### config.mk
export PLATFORM = ihp-sg13g2
export DESIGN_NAME = serial_add_sub
export DESIGN_NICKNAME = d
export VERILOG_FILES = /design/src/rtl/serial_add_pkg.sv /design/src/rtl/fa_cell.sv /design/src/rtl/serial_add_sub.sv
export SDC_FILE = /design/constraint.sdc
export NUM_CORES = 1
export LEC_CHECK = 0
export BUFFER_PORTS_ARGS = -buffer_cell sg13g2_buf_1
export CAP_MARGIN = 0
export CORE_MARGIN = 20
export CORE_UTILIZATION = 45
export DETAILED_ROUTE_END_ITERATION = 8
export HOLD_SLACK_MARGIN = 0.03
export PLACE_DENSITY = 0.68
export SKIP_CTS_REPAIR_TIMING = 1
export SLEW_MARGIN = 20
export SYNTH_ARGS = -nofsm -noshare
export SYNTH_HDL_FRONTEND = slang
export SYNTH_SLANG_ARGS = --single-unit
### constraint.sdc
create_clock -name clk -period 1.51 [get_ports clk]
set_clock_uncertainty 0.1 [all_clocks]
set_input_delay 0.2265 -clock clk [delete_from_list [all_inputs] [get_ports clk]]
set_output_delay 0.2265 -clock clk [all_outputs]
set_load 0.005 [all_outputs]
### src/rtl/serial_add_pkg.sv
// Shared types and helpers for the digit-serial adder/subtractor.
package serial_add_pkg;

   typedef enum logic [1:0] {
      IDLE = 2'd0,
      RUN  = 2'd1,
      DONE = 2'd2
   } state_t;

   // Digit counter width; a single-digit operation still needs one bit.
   function automatic int unsigned cnt_width(input int unsigned width, input int unsigned digit);
      int unsigned n;
      n = (digit == 0) ? 1 : width / digit;
      return (n <= 2) ? 1 : $clog2(n);
   endfunction

endpackage

### src/rtl/fa_cell.sv
// One-bit gate-level full adder; DIGIT of these form the per-cycle ripple chain.
module fa_cell (
   input  logic x,
   input  logic y,
   input  logic z,
   output logic s,
   output logic c
);

   assign s = x ^ y ^ z;
   assign c = (x & y) | ((x ^ y) & z);

endmodule

### src/rtl/serial_add_sub.sv
// Digit-serial adder/subtractor: WIDTH-bit operands processed DIGIT bits per clock
// through a fa_cell ripple chain, with the carry held in a register between digits.
module serial_add_sub
   import serial_add_pkg::*;
#(
   parameter int unsigned WIDTH = 8,
   parameter int unsigned DIGIT = 1
) (
   input  logic             clk,
   input  logic             rst,
   input  logic             in_valid,
   output logic             in_ready,
   input  logic [WIDTH-1:0] a,
   input  logic [WIDTH-1:0] b,
   input  logic             sub,
   input  logic             cin,
   output logic             out_valid,
   input  logic             out_ready,
   output logic [WIDTH-1:0] sum,
   output logic             cout,
   output logic             ovf
);

   localparam int unsigned NDIG = WIDTH / DIGIT;
   localparam int unsigned CW   = cnt_width(WIDTH, DIGIT);

   generate
      if (WIDTH < 2 || DIGIT == 0 || (WIDTH % DIGIT) != 0) begin : g_param_err
         $error("serial_add_sub: WIDTH must be >= 2 and divisible by DIGIT");
      end
   endgenerate

   state_t           state;
   state_t           state_next;
   logic [WIDTH-1:0] a_sh;
   logic [WIDTH-1:0] b_sh;
   logic             carry;
   logic [CW-1:0]    cnt;
   logic             last_digit;
   logic [DIGIT-1:0] dsum;
   logic [DIGIT:0]   chain_c;

   // Per-cycle ripple chain over the low DIGIT bits of the operand shifters.
   assign chain_c[0] = carry;

   generate
      for (genvar i = 0; i < DIGIT; i++) begin : g_fa
         fa_cell u_fa (
            .x (a_sh[i]),
            .y (b_sh[i]),
            .z (chain_c[i]),
            .s (dsum[i]),
            .c (chain_c[i+1])
         );
      end
   endgenerate

   assign last_digit = (cnt == CW'(NDIG - 1));

   always_ff @(posedge clk) begin
      if (rst) state <= IDLE;
      else     state <= state_next;
   end

   // Handshake outputs are decoded from state only, so no in_valid/out_ready feed-through.
   always_comb begin
      state_next = state;
      in_ready   = 1'b0;
      out_valid  = 1'b0;
      case (state)
         IDLE: begin
            in_ready = !rst;
            if (in_valid) state_next = RUN;
         end
         RUN: begin
            if (last_digit) state_next = DONE;
         end
         DONE: begin
            out_valid = !rst;
            if (out_ready) state_next = IDLE;
         end
         default: state_next = IDLE;
      endcase
   end

   // Subtraction is a + ~b + ~cin, so inversion happens once at accept time.
   always_ff @(posedge clk) begin
      if (rst) begin
         a_sh  <= '0;
         b_sh  <= '0;
         carry <= 1'b0;
         cnt   <= '0;
         sum   <= '0;
         cout  <= 1'b0;
         ovf   <= 1'b0;
      end else begin
         case (state)
            IDLE: begin
               if (in_valid) begin
                  a_sh  <= a;
                  b_sh  <= sub ? ~b : b;
                  carry <= cin ^ sub;
                  cnt   <= '0;
               end
            end
            RUN: begin
               a_sh  <= a_sh >> DIGIT;
               b_sh  <= b_sh >> DIGIT;
               carry <= chain_c[DIGIT];
               cnt   <= cnt + CW'(1);
               sum   <= (sum >> DIGIT) | (WIDTH'(dsum) << (WIDTH - DIGIT));
               if (last_digit) begin
                  cout <= chain_c[DIGIT];
                  ovf  <= chain_c[DIGIT] ^ chain_c[DIGIT-1];
               end
            end
            default: ;
         endcase
      end
   end

endmodule
; After elaboration in Yosys (flattened, before gate mapping)
; Cells that the tools add are included.
[totals]
regBits = 32
in_bits = 22
out_inout_bits = 12
wordCells = 45
[classes]
n_addsub = 1
n_eq_ne = 6
n_mux = 15
n_bitwise = 9
n_reduce_logical = 6
[ops]
columns = op, n
row1 = $pmux W8 S2, 2
row2 = $mux W8, 3
row3 = $not A8 Y8, 1
row4 = $or A7 B8 Y8, 1
row5 = $mux W2, 3
row6 = $ne A2 B2 Y1 const B, 3
row7 = $pmux W2 S3, 1
row8 = $pmux W3 S2, 1
row9 = $reduce_and A2 Y1, 2
row10 = $xor A1 B1 Y1, 4
row11 = $add A3 B1 Y3 const B, 1
row12 = $eq A3 B3 Y1 const B, 1
row13 = $mux W1, 3
row14 = $mux W3, 1
row15 = $reduce_and A3 Y1, 1
row16 = $and A1 B1 Y1, 2
row17 = $eq A2 B1 Y1 const B, 1
row18 = $eq A2 B2 Y1 const B, 1
row19 = $logic_not A2 Y1, 1
row20 = $pmux W1 S2, 1
row21 = $reduce_bool A2 Y1, 1
row22 = $logic_not A1 Y1, 1
row23 = $or A1 B1 Y1, 1

; Logic depth before layout (Yosys ltp)
; Gate-level depths: netlist of the first run.
[logic_depth]
depth_word = 4
depth_mapped = 6
depth_no_buf = 4

; Cells and area by module
; Synthesis of the first run repeated with hierarchy kept, for this count alone.
[unflattened]
hier_cells = 181
area_unflattened_um2 = 3026.0
[by_module_without_submodules]
columns = module, n_inst, cells_each, area_each_um2, seq_area_each_um2
row1 = serial_add_sub, 1, 176, 2973.4, 1567.6
row2 = fa_cell, 1, 5, 52.6, 0.0

; Worst setup path after synthesis of the first run
; No wires, ideal clock.
[synth_path]
path_kind = reg-to-reg
from = reg state[1]
to = reg a_sh[6]
setup_time_ns = 0.126
arrival_time_ns = 0.744
required_time_ns = 1.284
slack_ns = 0.540
stages_incl_launch_ff = 7
path_buffers = 2
synth_period_minus_slack_ns = 0.970
cell_sequence = dfrbpq_1 -> nand2b_1 -> buf_4 -> buf_4 -> mux2_1 -> nor2_1 -> nor3_1
[synth_via]
elab_chain_len = 3
word_cells_on_any_way = 6
classes_between = 2 x eq/ne / 1 x mux / 3 x reduce/logical
[synth_lines]
columns = item, line
row1 = "start, declared", serial_add_sub.sv:33  ; state_t state;
row2 = "start signal, assigned", serial_add_sub.sv:62  ; else state <= state_next;
row3 = $eq A2 B1 Y1 or $logic_not A2 Y1 (tied branches), serial_add_sub.sv:97  ; case (state)
row4 = $reduce_bool A2 Y1 (no line) or $ne A2 B2 Y1 (tied branches), n/a
row5 = $reduce_and A2 Y1 (no line), n/a
row6 = "end signal, assigned", serial_add_sub.sv:107  ; a_sh <= a_sh >> DIGIT;
row7 = "end, declared", serial_add_sub.sv:35  ; logic [WIDTH-1:0] a_sh;
; Parallel ways exist; a longest one is shown, timed or not.
; A chain may end at the register's enable or synchronous reset.

; Worst setup path after layout of the first run
[layout_path]
from = reg state[1]
to = out out_valid
[layout_via]
elab_chain_len = 2
[layout_lines]
columns = item, line
row1 = $eq A2 B2 Y1, serial_add_sub.sv:70  ; case (state)
row2 = $mux W1, serial_add_sub.sv:70
row3 = "end, declared", serial_add_sub.sv:17  ; output logic out_valid,
; No other way between the ends.

==> reports/qor.yml, run 1 <==
r2r-start: "state[1]"
design.core.area_um2: 6520
num-fill-cells: 391
fanout_violations: 0
drt_drc_violations_left: 0
grt_setup_unrepaired: "no"
wl_per_cell_um: 20.8
dr.pass1.iters: 4
drt_wl_total_um: 5480
r2r-end: "b_sh[5]"
startpoint: "state[1]"
ios: 34
gp_routability_congestion: 0.499
layout.nets: 288
fp.dieH_um: 123
track_usage_pct: 5.22
ys_seq_area_share_pct: 51.0
setup_tns_ns: 0
ff2ff_setup_slack_ns: 0.30
drive_gt1_share_pct: 4.17
antenna_found_initial: 0
outcome: "complete, no violations"
maxCapViolCount: 0
setup_viol: 0
path_max_fanout: 8
via_per_inst: 5.29
synthToLayoutAreaGrowth_pct: 19.2
min_period_ns: 1.23
p_int_mw: 1.48
syn_area_um2: 3070
drt-initial-drc-count: 49
ir_worst_vdd_v: 0.00567
clock_latency_ns: 0.22
powerDensity_nw_per_um2: 489
swShare_pct: 17.2
cts_buffers: 9
hold_viol_final: 0
final_core_util_pct: 56.2
hp-class: "input pin to flop"
dpl.hpwl_um: 4240
cp.arrival_ns: 0.91
num_rows: 21
timing.fmax_ghz: 0.811
synth_ff_type: "dfrbpq_1"
vias: 1396
clk_pin_slew_ns: 0.04
combPwrFrac_pct: 8.7
critPathCaptureType: "output pin"
worstPathRequired_ns: 1.18
clock-sinks: 32
worst_slack_ns: 0.277
num_antenna_cells: 0
avgSynthCellArea_um2: 16.3
die_w_um: 123
cts_tree: "done"
slew_headroom_pct: 87.5
tightest_slew_ns: 0.314
timing.final.crit_share_pct: 81.7
grt_pass1_wl_um: 8810
dieArea_um2: 15000
endpoint: "out_valid"
worst-r2r-cell-count: 5
power.total_mw: 1.79
cts_max_level: 3
place_ws_ns: 0.310
initial_core_util_pct: 47.2
grt_pass1_vias: 1430
ys_warn_count: 1
drv_slew: 0
power.leakage_nw: 187
clock-root-buffer: "buf_4"
grt_max_degree: 9
path_class: "flop to output pin"
final_antenna_net_count: 0
portBuffers: 33
synthDistinctLibCells: 26
gr-total-overflow: 0
power_switching_mw: 0.307
setup.worst_path.start_class: "flop"
tapCellCount: 0
clkPwrFrac_pct: 23.3
clk_path_buf_depth: 2
syn_inst: 188
p_seq_share_pct: 68.1
ys_ff_latch: 32
## cell type report
type                            instances  area, um2  share of cell area [%]
Clock buffer                            9        131                    3.57
Multi-Input combinational cell        138       1360                    37.0
Inverter                                4       21.8                   0.594
Timing Repair Buffer                   49        356                    9.71
Tie cell                               32        232                    6.34
Sequential cell                        32       1570                    42.8
## layout by cell type (no fill, tap or decap), drive strengths merged, types with 8 or more instances in the layout
cell type / n
buf: 58
dfrbpq: 32
tiehi: 32
nor2: 25
nand2: 23
a21oi: 13
nor3: 13
o21ai: 12
a22oi: 10
xor2: 8
mux2: 8
## power by group through the flow
stage	registers (mW)	clock network [mW]	logic, mW
floorplan	1.22	0	0.116
global placement	1.23	0	0.152
detailed placement	1.23	0	0.155
CTS	1.22	0.432	0.155
global route	1.22	0.463	0.174
finish	1.22	0.417	0.155
## worst min-delay path by stage
| stage | slack, ns | depth (start not counted) | start | to |
|---|---|---|---|---|
| after floorplan | 0.17 | 2 | a_sh[7] | a_sh[7] |
| after global placement | 0.18 | 2 | cout | cout |
| after detailed placement | 0.19 | 2 | b_sh[3] | b_sh[3] |
| after CTS | 0.08 | 3 | a[7] | a_sh[7] |
| after global routing | 0.08 | 3 | a[7] | a_sh[7] |
| final | 0.09 | 3 | a[7] | a_sh[7] |
## routing by layer
metal | routed length [um] | part of all wire [%] | GRT usage, %
Metal5 | 0 | 0 | 0
Metal4 | 27 | 0.49 | 0
Metal3 | 2350 | 43 | 7.87
Metal2 | 3100 | 57 | 13.8
## critical path: stages, from the launching register on
cell and delay, ns:
dfrbpq_1 0.24, buf_1 0.19, nand2_1 0.10, nor2_1 0.06, buf_1 0.09
## flip-flops by register name (all words and copies together) (netlist names)
| signal | cells |
|---|---|
| a_sh | 8 |
| cout | 1 |
| state | 2 |
| ovf | 1 |
| carry | 1 |
| sum | 8 |
| cnt | 3 |
| b_sh | 8 |
## cells in the mapped netlist (all sizes together), types with 5 or more instances
| library cell | number | area share [%] |
|---|---|---|
| nand3b | 5 | 2.1 |
| dfrbpq | 32 | 51 |
| a22oi | 10 | 3.5 |
| o21ai | 12 | 3.5 |
| a21oi | 13 | 3.8 |
| buf | 13 | 4.0 |
| nor3 | 13 | 4.1 |
| nand2 | 23 | 5.4 |
| nor2 | 25 | 5.9 |
| mux2 | 8 | 4.7 |
| xor2 | 8 | 3.8 |
| nor2b | 6 | 1.9 |
## cells by family after synthesis
group | count (synthesis) | share of synthesized area [%]
XOR/XNOR | 11 | 5.20
flip-flops | 32 | 51.0
AND/OR/NAND/NOR | 82 | 22.4
other | 1 | 0.236
buffers and inverters | 17 | 4.66
AO/OA/AOI/OAI | 37 | 11.8
multiplexers | 8 | 4.72
## metrics by stage
stage                     area (um2)  hold slack [ns]  cells
after global routing            3660           0.0771    264
final                           3660           0.0871    264
after CTS                       3660           0.0787    264
after detailed placement        3530            0.189    255
after global placement          3530            0.184    255
after floorplan                 3300            0.173    219
No activity file was read; power rests on OpenSTA's default activity.
==> run 2: changes to the inputs <==
==> constraint.sdc (replaced) <==
create_clock -name clk -period 1.17 [get_ports clk]
set_clock_uncertainty 0.1 [all_clocks]
set_input_delay 0.1755 -clock clk [delete_from_list [all_inputs] [get_ports clk]]
set_output_delay 0.1755 -clock clk [all_outputs]
set_load 0.005 [all_outputs]
==> run 2 against run 1 <==
Net effect: combinational power increased by 34%; global-route usage increased by 0.15 points; final cell count increased by 1.1%; setup slack got worse by 0.19 ns; clock power increased by 26%; critical path depth decreased by 1; worst hold slack got worse by 0.049 ns; via count increased by 2.4%; count of clock-buffer cells in the layout unchanged; sequential share of layout area decreased by 0.69 points; sequential power increased by 29%; register-to-register slack got worse by 0.18 ns; critical endpoint is now in_ready.
==> reports/qor.yml, run 2 (synthesis results as in run 1) <==
outcome: "complete, no violations"  # unchanged
grt_max_degree: 9  # unchanged
design.core.area_um2: 6520  # unchanged
cp.arrival_ns: 0.81  # was 0.91 ns
vias: 1429  # was 1396
clock_latency_ns: 0.22  # about the same
portBuffers: 33  # unchanged
antenna_found_initial: 0  # unchanged
final-instance-count-excl-fill: 267  # was 264
metal2_length_um: 3100  # about the same
drt_wl_total_um: 5460  # was 5480 um
synthToLayoutAreaGrowth_pct: 21.1  # was 19.2%
worst_hold_slack_ns: 0.0378  # was 0.0871 ns
mostFrequentLayoutCells: "buf_1 (46), dfrbpq_1 (32), tiehi (32)"  # was buf_1 (49), dfrbpq_1 (32), tiehi (32)
timing.fmax_ghz: 0.923
initial_core_util_pct: 47.2  # unchanged
path_class: "flop to output pin"  # unchanged
top_layer: "Metal4"  # unchanged
critPathCaptureType: "output pin"  # unchanged
num_rows: 21  # unchanged
setup_viol: 0  # unchanged
power.leakage_nw: 186  # was 187 nW
worstPathRequired_ns: 0.89  # was 1.18 ns
slew_headroom_pct: 92.6  # was 87.5%
ios: 34  # unchanged
hp-class: "input pin to flop"  # unchanged
maxCapViolCount: 0  # unchanged
cts_buffers: 9  # unchanged
fanout_violations: 0  # unchanged
dpl.hpwl_um: 4290  # was 4240 um
layout_commonest_cell: "buf_1"  # unchanged
dieArea_um2: 15000  # unchanged
setup.worst_path.start_class: "flop"  # unchanged
power.total_mw: 2.31  # was 1.79 mW
multi_input_area_um2: 1360  # unchanged
via_per_inst: 5.35  # was 5.29
tapCellCount: 0  # unchanged
grt_setup_unrepaired: "no"  # unchanged
gp_routability_congestion: 0.491  # was 0.499
track_usage_pct: 5.37  # was 5.22%
regArea_um2: 1570  # unchanged
placed_area_um2: 3570  # was 3530 um2
clock-root-buffer: "buf_4"  # unchanged
fp.dieH_um: 123  # unchanged
powerDensity_nw_per_um2: 619  # was 489 nW/um2
timing.final.crit_share_pct: 92.6
hold_viol_final: 0  # unchanged
grt_pass1_wl_um: 9120  # was 8810 um
num-fill-cells: 374  # was 391
dr.pass1.iters: 4  # unchanged
die_w_um: 123  # unchanged
clock-sinks: 32  # unchanged
wl_per_cell_um: 20.5  # was 20.8 um
grt_pass1_vias: 1495  # was 1430
ir_worst_vdd_v: 0.00451  # was 0.00567 V
min_period_ns: 1.08
tightest_slew_ns: 0.186  # was 0.314 ns
layout.nets: 291  # was 288
num_antenna_cells: 0  # unchanged
setup_tns_ns: 0  # unchanged
wl_metal4_um: 48  # was 27 um
drt_drc_violations_left: 0  # unchanged
path_max_fanout: 8  # unchanged
gr-total-overflow: 0  # unchanged
route.metal3.wl_um: 2320  # was 2350 um
top_regs: "a_sh (8), b_sh (8), sum (8)"  # unchanged
drt-initial-drc-count: 58  # was 49
final_area_um2: 3720  # was 3660 um2
clk_path_buf_depth: 2  # unchanged
clk_pin_slew_ns: 0.04  # about the same
drive_gt1_share_pct: 6.74  # was 4.17%
drv_slew: 0  # unchanged
final_antenna_net_count: 0  # unchanged
cts_tree: "done"  # unchanged
cts_max_level: 3  # unchanged
dpl.cell_count: 257  # was 255
run 2: cell types whose count changed in the layout (fill, tap and decap cells not counted):
| cell | before | now |
|---|---|---|
| buf_2 | 0 | 3 |
| buf_1 | 49 | 46 |
| buf_4 | 9 | 11 |
| inv_2 | 0 | 1 |
| buf_8 | 0 | 1 |
| inv_1 | 4 | 3 |
run 2: final timing paths:
| check | from | endpoint | slack (ns) | depth (start not counted) |
|---|---|---|---|---|
| setup / recovery | state[1] | in_ready | 0.09 | 3 |
| hold / removal | a[7] | a_sh[7] | 0.04 | 3 |
| setup reg to reg | state[1] | b_sh[4] | 0.12 | 5 |
| hold reg to reg | cout | cout | 0.20 | 2 |
run 2: layer usage:
metal	track usage, %	vias up
Metal5	0	-
Metal4	0	0
Metal3	8.20	16
Metal2	14.0	623
Metal1	-	790
run 2: layout make-up:
type / instances / share of cell area, %
tie: 32 / 6.24
sequential: 32 / 42.1
multi-input combinational: 138 / 36.4
clock buffer: 9 / 3.51
inverter: 4 / 0.634
timing repair buffer: 52 / 11.1
run 2: power breakdown:
group | internal, mW | total, mW | switching (mW)
clock | 0.280 | 0.526 | 0.246
combinational | 0.0949 | 0.207 | 0.112
sequential | 1.54 | 1.57 | 0.0271
total | 1.92 | 2.31 | 0.385
run 2: through the flow:
step | utilization, % | worst slack (ns)
6_report | 57.1 | 0.0860
5_1_grt | 57.1 | 0.00232
4_1_cts | 56.8 | -0.0274
3_5_place_dp | 54.7 | 0.0310
3_3_place_gp | 54.7 | 0.105
2_1_floorplan | - | 0.200
run 2: critical path, cell delays in order, from the launching register on:
cell and delay, ns:
dfrbpq_1 0.20, buf_2 0.12, nor3_1 0.15, buf_1 0.11
==> run 3: changes to the inputs <==
--- a/config.mk
+++ b/config.mk
@@ -5,7 +5,7 @@
 export SDC_FILE = /design/constraint.sdc
 export NUM_CORES = 1
 export LEC_CHECK = 0
-export BUFFER_PORTS_ARGS = -buffer_cell sg13g2_buf_1
+export BUFFER_PORTS_ARGS = -buffer_cell sg13g2_buf_2
 export CAP_MARGIN = 0
 export CORE_MARGIN = 20
 export CORE_UTILIZATION = 45
==> run 3 against run 2 <==
Net effect: final cell count is 0.75% higher; die area stayed put; wire length is 4.3% higher; non-clock buffer count is 2 higher; via count is 1.2% lower; power is 0.54% higher; largest cell class unchanged.
==> reports/qor.yml, run 3 (synthesis results as in run 1) <==
hold_viol_final: 0  # unchanged
path_max_fanout: 8  # unchanged
worst_slack_ns: 0.0973  # was 0.0860 ns
grt_setup_unrepaired: "no"  # unchanged
drive_gt1_share_pct: 17.5  # was 6.74%
cts_buffers: 9  # unchanged
synthToLayoutAreaGrowth_pct: 22.5  # was 21.1%
layout.nets: 293  # was 291
timing.final.crit_share_pct: 91.7  # was 92.6%
clk_pin_slew_ns: 0.04  # about the same
top_regs: "a_sh (8), b_sh (8), sum (8)"  # unchanged
place_ws_ns: 0.0962  # was 0.0310 ns
num_rows: 21  # unchanged
dpl.hpwl_um: 4570  # was 4290 um
worst_hold_slack_ns: 0.0547  # was 0.0378 ns
powerDensity_nw_per_um2: 616  # was 619 nW/um2
outcome: "complete, no violations"  # unchanged
clock-sinks: 32  # unchanged
drv_slew: 0  # unchanged
mostFrequentLayoutCells: "buf_2 (36), dfrbpq_1 (32), tiehi (32)"  # was buf_1 (46), dfrbpq_1 (32), tiehi (32)
gr-total-overflow: 0  # unchanged
antenna_found_initial: 0  # unchanged
critPathCaptureType: "flop"  # was output pin
hp-class: "input pin to flop"  # unchanged
clock_latency_ns: 0.22  # about the same
num_antenna_cells: 0  # unchanged
design.core.area_um2: 6520  # unchanged
final_core_util_pct: 57.8  # was 57.1%
ios: 34  # unchanged
power.leakage_nw: 182  # was 186 nW
grt_pass1_wl_um: 9480  # was 9120 um
min_to: "a_sh[7]"  # unchanged
fp.dieH_um: 123  # unchanged
tightest_slew_ns: 0.235  # was 0.186 ns
track_usage_pct: 5.59  # was 5.37%
min_period_ns: 1.07  # was 1.08 ns
wl_per_cell_um: 21.2  # was 20.5 um
maxCapViolCount: 0  # unchanged
die_w_um: 123  # unchanged
layout_commonest_cell: "buf_2"  # was buf_1
final_area_um2: 3760  # was 3720 um2
clk_path_buf_depth: 2  # unchanged
timing.fmax_ghz: 0.932  # was 0.923 GHz
final_antenna_net_count: 0  # unchanged
path_class: "flop to flop"  # was flop to output pin
drt-initial-drc-count: 53  # was 58
portBuffers: 33  # unchanged
grt_pass1_vias: 1549  # was 1495
via_per_inst: 5.25  # was 5.35
ir_worst_vdd_v: 0.00422  # was 0.00451 V
dr.pass1.iters: 4  # unchanged
drt_drc_violations_left: 0  # unchanged
worst-r2r-cell-count: 5  # unchanged
slew_headroom_pct: 90.6  # was 92.6%
hp-start: "a[7]"  # unchanged
cp.arrival_ns: 1.06  # was 0.81 ns
cts_tree: "done"  # unchanged
drt_wl_total_um: 5700  # was 5460 um
setup_tns_ns: 0  # unchanged
hold_depth: 3  # unchanged
gp_routability_congestion: 0.489  # was 0.491
dieArea_um2: 15000  # unchanged
ff2ff_setup_slack_ns: 0.1  # was 0.12 ns
setup_viol: 0  # unchanged
setup.worst_path.start_class: "flop"  # unchanged
r2r-start: "state[0]"  # was state[1]
vias: 1412  # was 1429
clock-root-buffer: "buf_4"  # unchanged
grt_max_degree: 9  # unchanged
fanout_violations: 0  # unchanged
tapCellCount: 0  # unchanged
cts_max_level: 3  # unchanged
worstPathRequired_ns: 1.16  # was 0.89 ns
placed_area_um2: 3630  # was 3570 um2
initial_core_util_pct: 47.2  # unchanged
r2r-end: "sum[4]"  # was b_sh[4]
## run 3: layout make-up
type | count | area (um2)
inverter | 4 | 21.8
timing repair buffer | 54 | 457
sequential | 32 | 1570
fill | 390 | 2750
multi-input combinational | 138 | 1360
clock buffer | 9 | 131
tie | 32 | 232
## run 3: worst max-delay path by stage
stage          startpoint       to  slack [ns]
3_3_place_gp     state[1]    carry        0.13
2_1_floorplan    state[1]  a_sh[6]        0.20
5_1_grt          state[0]  b_sh[1]        0.03
4_1_cts          state[0]      ovf        0.09
3_5_place_dp     state[0]      ovf         0.1
6_report         state[0]   sum[4]         0.1
## run 3: where the power goes
part	switching, mW	internal, mW
Clock	0.249	0.281
Combinational	0.115	0.0998
Sequential	0.0288	1.54
Total	0.392	1.93
## run 3: critical path, stage by stage (launching register included)
cell and delay (ns):
dfrbpq_1 0.23, nor2b_2 0.14, buf_1 0.11, buf_1 0.18, nand2_1 0.09, a21oi_1 0.09
## run 3: per-layer routing
metal / up-vias / wire length (um) / track usage (%)
Metal5: - / 0 / 0
Metal3: 11 / 2320 / 8.34
Metal4: 0 / 45 / 0
Metal2: 607 / 3340 / 14.8
Metal1: 794 / - / -
## run 3: stage by stage
step	total power, mW	instances
after detailed placement	1.80	260
final	2.32	269
after floorplan	1.73	219
after CTS	2.33	269
after global placement	1.80	260
after global routing	2.41	269
